## src/rtl/alu_pkg.sv

```systemverilog
// Shared definitions for the ALU datapath: function codes, register-zero index
// and the default datapath width.
package alu_pkg;

  localparam int DEF_WIDTH = 32;
  localparam int REG_ZERO  = 0;

  localparam logic [2:0] F_AND = 3'b000;
  localparam logic [2:0] F_OR  = 3'b001;
  localparam logic [2:0] F_ADD = 3'b010;
  localparam logic [2:0] F_SUB = 3'b110;
  localparam logic [2:0] F_SLT = 3'b111;

endpackage

```

## src/rtl/regfile.sv

```systemverilog
// Architectural register file: two asynchronous read ports, one synchronous
// write port, register 0 hard-wired to zero, synchronous active-low clear.
module regfile
  import alu_pkg::*;
#(
  parameter int WIDTH = DEF_WIDTH,
  parameter int NREG  = 32,
  localparam int AW   = $clog2(NREG)
) (
  input  logic             clk,
  input  logic             rst_n,
  input  logic             we,
  input  logic [AW-1:0]    wa,
  input  logic [WIDTH-1:0] wd,
  input  logic [AW-1:0]    ra1,
  input  logic [AW-1:0]    ra2,
  output logic [WIDTH-1:0] rd1,
  output logic [WIDTH-1:0] rd2
);

  logic [WIDTH-1:0] mem [NREG];

  always_ff @(posedge clk) begin
    for (int i = 0; i < NREG; i++) begin
      if (!rst_n)
        mem[i] <= '0;
      else if (we && wa == AW'(i) && i != REG_ZERO)
        mem[i] <= wd;
    end
  end

  // Entry 0 is never written, but mask the read anyway so it is zero by construction.
  assign rd1 = (ra1 == AW'(REG_ZERO)) ? '0 : mem[ra1];
  assign rd2 = (ra2 == AW'(REG_ZERO)) ? '0 : mem[ra2];

endmodule

```

## src/rtl/alu_operand_stage.sv

```systemverilog
// Operand fetch stage in front of the ALU: register read with writeback
// write-through, immediate select, and a one-entry valid/ready output register.
module alu_operand_stage
  import alu_pkg::*;
#(
  parameter int WIDTH = DEF_WIDTH,
  parameter int NREG  = 32,
  localparam int AW   = $clog2(NREG)
) (
  input  logic             clk,
  input  logic             rst_n,
  input  logic             in_valid,
  output logic             in_ready,
  input  logic [AW-1:0]    ra1,
  input  logic [AW-1:0]    ra2,
  input  logic [15:0]      imm,
  input  logic             alusrc,
  input  logic [2:0]       f_in,
  input  logic             we3,
  input  logic [AW-1:0]    wa3,
  input  logic [WIDTH-1:0] wd3,
  input  logic             flush,
  output logic             out_valid,
  input  logic             out_ready,
  output logic [WIDTH-1:0] a,
  output logic [WIDTH-1:0] b,
  output logic [2:0]       f
);

  logic [WIDTH-1:0] rd1;
  logic [WIDTH-1:0] rd2;
  logic [WIDTH-1:0] a_next;
  logic [WIDTH-1:0] rb_next;
  logic [WIDTH-1:0] b_next;
  logic             wr_live;
  logic             capture;

  regfile #(.WIDTH(WIDTH), .NREG(NREG)) u_regfile (
    .clk   (clk),
    .rst_n (rst_n),
    .we    (we3),
    .wa    (wa3),
    .wd    (wd3),
    .ra1   (ra1),
    .ra2   (ra2),
    .rd1   (rd1),
    .rd2   (rd2)
  );

  // A same-cycle writeback bypasses the array so the capture sees the new value.
  assign wr_live = we3 && (wa3 != AW'(REG_ZERO));
  assign a_next  = (wr_live && wa3 == ra1) ? wd3 : rd1;
  assign rb_next = (wr_live && wa3 == ra2) ? wd3 : rd2;
  assign b_next  = alusrc ? {{(WIDTH-16){imm[15]}}, imm} : rb_next;

  assign in_ready = !flush && (!out_valid || out_ready);
  assign capture  = in_valid && in_ready;

  always_ff @(posedge clk) begin
    if (!rst_n) begin
      out_valid <= 1'b0;
      a         <= '0;
      b         <= '0;
      f         <= '0;
    end else if (flush) begin
      out_valid <= 1'b0;
    end else if (capture) begin
      out_valid <= 1'b1;
      a         <= a_next;
      b         <= b_next;
      f         <= f_in;
    end else if (out_ready) begin
      out_valid <= 1'b0;
    end
  end

endmodule

```

## config.mk

```make
export PLATFORM = asap7
export DESIGN_NAME = alu_operand_stage
export DESIGN_NICKNAME = d
export VERILOG_FILES = /design/src/rtl/alu_pkg.sv /design/src/rtl/regfile.sv /design/src/rtl/alu_operand_stage.sv
export SDC_FILE = /design/constraint.sdc
export NUM_CORES = 2
export LEC_CHECK = 0
export BUFFER_PORTS_ARGS = -buffer_cell BUFx2_ASAP7_75t_R
export CELL_PAD_IN_SITES_DETAIL_PLACEMENT = 2
export CELL_PAD_IN_SITES_GLOBAL_PLACEMENT = 2
export CORE_ASPECT_RATIO = 1.75
export CORE_MARGIN = 1
export CORE_UTILIZATION = 44
export CORNER = BC
export DETAILED_ROUTE_END_ITERATION = 6
export GPL_ROUTABILITY_DRIVEN = 1
export HOLD_SLACK_MARGIN = 2.0
export PLACE_DENSITY = 0.94
export SLEW_MARGIN = 20
export SYNTH_ARGS = -nofsm -noshare
export SYNTH_HDL_FRONTEND = slang
export SYNTH_SLANG_ARGS = --single-unit
```

## constraint.sdc

```tcl
# times in ps, capacitances in fF
create_clock -name clk -period 420 [get_ports clk]
set_input_delay 84 -clock clk [delete_from_list [all_inputs] [get_ports clk]]
set_output_delay 84 -clock clk [all_outputs]
set_load 1 [all_outputs]
```

## After elaboration in Yosys (flattened, before gate mapping)

Memories as Yosys holds them, arrays and structs flattened.
Cells that the tools add are included.

| storage, ports and cells | value |
|---|---|
| bits in registers | 68 |
| RAM bits | 1024 |
| bits of input ports | 73 |
| word-level logic and storage cells | 248 |
| memories kept | 1 |

Memories:

| memory | words | width | read ports | clocked after Yosys merged registers in | write ports | RTL line | text |
|---|---|---|---|---|---|---|---|
| u_regfile.mem | 32 | 32 | 2 | 0 | 32 | regfile.sv:21 | `logic [WIDTH-1:0] mem [NREG];` |

| operators by class | value |
|---|---|
| equal/unequal tests | 33 |
| multiplexer cells | 132 |
| bitwise logic cells | 33 |
| reduce and logical (&&, ||, !) cells | 45 |

Operators by type and width:

| kind | number |
|---|---|
| $mux W32 | 36 |
| $mux W1 | 96 |
| $eq A5 B5 Y1 const B | 16 |
| $eq A5 B4 Y1 const B | 8 |
| $logic_and A1 B1 Y1 | 36 |
| $or A1 B1 Y1 | 31 |
| $eq A5 B3 Y1 const B | 4 |
| $eq A5 B2 Y1 const B | 2 |
| $eq A5 B5 Y1 | 2 |
| $logic_not A5 Y1 | 2 |
| $eq A5 B1 Y1 const B | 1 |
| $reduce_bool A5 Y1 | 1 |
| $logic_not A1 Y1 | 2 |
| $not A1 Y1 | 2 |
| $reduce_and A2 Y1 | 1 |
| $reduce_bool A2 Y1 | 1 |
| $reduce_or A2 Y1 | 1 |
| $logic_or A1 B1 Y1 | 1 |

## Depth between registers and ports, before layout

| logic depth | value |
|---|---|
| depth after elaboration | 6 |
| depth in mapped cells | 11 |
| gate-level depth less buffers | 7 |

## Modules after synthesis

A second synthesis with hierarchy kept.

| second synthesis, totals | value |
|---|---|
| cell total of the unflattened synthesis | 7977 |
| area total of the unflattened synthesis | 925.232 um^2 |

By module, submodules not included:

| module | instances | cells each | area each (um^2) | seq. area each (um^2) |
|---|---|---|---|---|
| regfile | 1 | 7494 | 866.591 | 289.267 |
| alu_operand_stage | 1 | 483 | 58.641 | 19.829 |

## Least setup slack after synthesis

OpenSTA, ideal clock, no wires.

| path | value |
|---|---|
| path kind | in2reg |
| start point | input port wa3[0] |
| end point | register b[21] |
| arrival | 266.7 ps |
| path slack | 138.2 ps |
| cell stages on the path | 9 |
| path through | BUFx3 -> OR2x2 -> BUFx3 -> OA21x2 -> AND3x2 -> BUFx3 -> OR2x2 -> BUFx2 -> OA21x2 |

| on the way | value |
|---|---|
| word-level cells in the longest chain between the ends | 5 |
| elaborated cells on any way between the ends | 6 |
| classes of those cells | 1 x eq/ne; 2 x mux; 3 x reduce/logical |

RTL lines:

| item | RTL line | text |
|---|---|---|
| start: declaration | alu_operand_stage.sv:20 | `input logic [AW-1:0] wa3,` |
| $reduce_bool A5 Y1 | alu_operand_stage.sv:51 | `assign wr_live = we3 && (wa3 != AW'(REG_ZERO));` |
| $logic_and A1 B1 Y1 | alu_operand_stage.sv:51 |  |
| $logic_and A1 B1 Y1 (*) | alu_operand_stage.sv:53 | `assign rb_next = (wr_live && wa3 == ra2) ? wd3 : rd2;` |
| $mux W32 (*) | alu_operand_stage.sv:53 |  |
| $mux W32 (*) | alu_operand_stage.sv:54 | `assign b_next = alusrc ? {{(WIDTH-16){imm[15]}}, imm} : rb_next;` |
| end signal: assignment | alu_operand_stage.sv:70 | `b <= b_next;` |
| end: declaration | alu_operand_stage.sv:26 | `output logic [WIDTH-1:0] b,` |

Mark *: on every way between the ends. The rest lies on a longest branch, timed or not.
A chain may end at the register's enable or synchronous reset.

## Worst setup path after layout

| path | value |
|---|---|
| start point | input port ra2[1] |
| end point | register b[19] |

| on the way | value |
|---|---|
| word-level cells in the longest chain between the ends | 4 |
| elaborated cells on any way between the ends | 7 |
| classes of those cells | 1 x eq/ne; 3 x mux; 2 x reduce/logical; 1 x memory |

RTL lines:

| item | RTL line | text |
|---|---|---|
| start: declaration | alu_operand_stage.sv:15 | `input logic [AW-1:0] ra2,` |
| $mem_v2 Z32 W32 (tied with other cells) | -- |  |
| $mux W32 / $logic_and A1 B1 Y1 (equally long branches) | regfile.sv:34, alu_operand_stage.sv:53 |  |
| $mux W32 (*) | alu_operand_stage.sv:53 |  |
| $mux W32 (*) | alu_operand_stage.sv:54 |  |

Marks and branches as above.

==> impl_metrics.yaml <==
status:
  outcome: "finished clean"
timing:
  max_freq_mhz: 3050
  hold_ws_ps: 28.0
  setup_tns_ps: 0
  fin_crit_ps: 328
  clock_skew_ps: 11.8
  slew_viol_final: 0
  slew_headroom_pct: 1.97
  min_period_over_period_pct: 78.0
  hold_violations: 0
  rsz0062_at_grt: "no"
  setup_viol: 0
  tightest_slew_ps: 314
clocking:
  htree_levels: 2
  clk_latency_ps: 86
  clk_pin_slew_ps: 15
  cts_tree: "built"
  holdBufCountCts: 0
  cts.sinks: 1060
  clk_path_buf_depth: 3
  cts_resized: 0
  numCtsBuffers: 52
  cts_root_buf: "BUFx16f"
  cts_setup_buffers: 0
floorplan:
  initial_utilization_pct: 44.1
  fp-row-count: 222
  die_h_um: 62.1
  dieArea_um2: 2250
  core_area_um2: 2060
  pin_count: 142
  die_x_um: 36.3
placement:
  dp.cells: 8205
  hpwl_mm: 22.3
  gp_congestion: 0.612
  port_buffers: 141
worst_setup_path:
  cp-startpoint: "ra2[1]"
  startpoint_type: "input port"
  r2r-start: "out_valid"
  crit_fanout: 60
  criticalPathCategory: "input port to flop"
  critical_path.max_stage_delay_ps: 56
  required_ps: 491
  worstPathArrival_ps: 399
  path_cells: "BUFx8, BUFx6f, OA211x2, OR3x1, AND3x1, OR3x1, OA21x2, OA21x2"
  critPathBufInv: 2
  end_kind: "flop"
  cp_top_family: "compound AO/OA/AOI/OAI gates"
  cp_slowest_cell: "OA211x2"
drt:
  viasPerCell: 9.62
  wl_per_cell_um: 4.31
  drt_iter0_drc: 2505
  dr.pass1.iters: 5
  vias: 79800
  ant_nets: 0
  finalWirelength_mm: 35.8
  drc: 0
finish:
  areaGrowthSynthToFinish_pct: 1.80
  drive_gt1_share_pct: 21.2
  diodes: 0
  nFillCells: 13200
  fin_cells: 8301
  post-route-util_pct: 44.9
  final_nets: 7777
global_route:
  grt_pass1_vias: 73200
  grt_pass1_wl_mm: 49.1
  track_usage_pct: 18.3
  grt_overflow: 0
  grt_start_max_net_pins: 118
synth:
  synth_nets: 8210
  synth_cell_types: 25
  ys_ff_latch: 1060
  avgSynthCellArea_um2: 0.112
  yosysWarnings: 1
  synth_area_um2: 907
  postSynthCellCount: 8137
  seq_area_frac_synth_pct: 34.1
hold_path:
  min_path_type: "input port to flop"
  hp-start: "in_valid"
power:
  p_leak_nw: 671
  p_per_area_nw_per_um2: 9350
  peakVddDrop_mv: 5.92
flow_run:
  max-cap-violations: 0
==> Yosys cell counts <==
master,count,area (um2)
AO21x1,1323,116
AND3x1,1152,101
INVx1,1076,47.1
DFFHQNx1,1060,309
OA211x2,904,105
NAND2x1,884,77.3
BUFx2,767,55.9
OR3x1,410,35.9
OA21x2,175,17.9
NOR2x1,116,10.1
AO221x1,81,11.8
BUFx3,71,6.21
OR2x2,35,3.06
AND2x2,24,2.10
AO222x2,16,2.80
XNOR2x2,10,1.60
BUFx6f,8,1.17
BUFx4f,7,0.816
OA31x2,5,1.09
OR4x1,4,0.408
AND3x2,2,0.204
AND4x1,2,0.204
INVx2,2,0.117
OA33x2,2,0.292
NAND3x1,1,0.160
==> cells in the final DEF (no fill, tap or decap), types with 3 or more instances in the layout <==
cell type / n
AO21x1: 1323
AND3x1: 1152
INVx1: 1071
DFFHQNx1: 1060
OA211x2: 904
NAND2x1: 884
OR3x1: 410
OA21x2: 175
BUFx3: 158
BUFx2: 137
NOR2x1: 116
AO221x1: 81
BUFx6f: 68
BUFx24: 51
OR2x2: 35
AND2x2: 24
AO222x2: 16
INVx3: 13
BUFx4f: 11
XNOR2x2: 10
BUFx12: 9
BUFx16f: 6
OA31x2: 5
OR4x1: 4
BUFx8: 4
INVx2: 3
==> state kept, by name, indices dropped and copies added, names as in the netlist <==
signal,count
u_regfile.mem,992
a,32
b,32
out_valid,1
f,3
==> final timing paths <==
path	slack (ps)	cells after the start	to
min	28	2	out_valid
min reg2reg	50	2	a[10]
max	92	8	b[19]
max reg2reg	128	7	a[31]
==> through the flow <==
step                worst slack (ps)  power (mW)  cell area, um2
detailed placement              41.2        5.26             894
floorplan                        138        5.04             907
global route                     108        8.72             924
CTS                              131        8.57             923
finish                          92.3        8.64             924
global placement                38.6        5.24             894
==> metal layers <==
| layer | track usage (%) | vias up | share of wire, % | routed length (um) |
|---|---|---|---|---|
| M1 | - | 26900 | - | - |
| M2 | 34.5 | 44900 | 27 | 9770 |
| M3 | 42.2 | 6980 | 54 | 19200 |
| M4 | 4.24 | 1056 | 13 | 4680 |
| M5 | 6.98 | 16 | 5.9 | 2100 |
| M6 | 0.0908 | 8 | 0.078 | 28 |
| M7 | 0.0584 | - | 0.092 | 33 |
==> power breakdown <==
part           internal (mW)  switching, mW
Sequential              3.86         0.0266
Clock                   1.98           1.48
Combinational          0.536          0.754
==> final cells by class <==
class	count	area, um2	share of cell area [%]
clock buffer	79	27.5	2.98
timing repair buffer	366	34.6	3.75
multi-input combinational	5146	487	52.7
sequential	1060	309	33.5
inverter	1078	47.3	5.12
clock inverter	16	1.91	0.207
tap	556	16.2	1.76
==> kinds of logic after synthesis <==
group	count (synthesis)	synth area share, %
xor gates and xnor gates	10	0.177
AOI/OAI and AO/OA	2506	28.1
buffers and inverters	1931	12.3
DFF	1060	34.1
and+or+nand+nor	2630	25.4
Note: power is estimated with default switching activity, not from simulation.
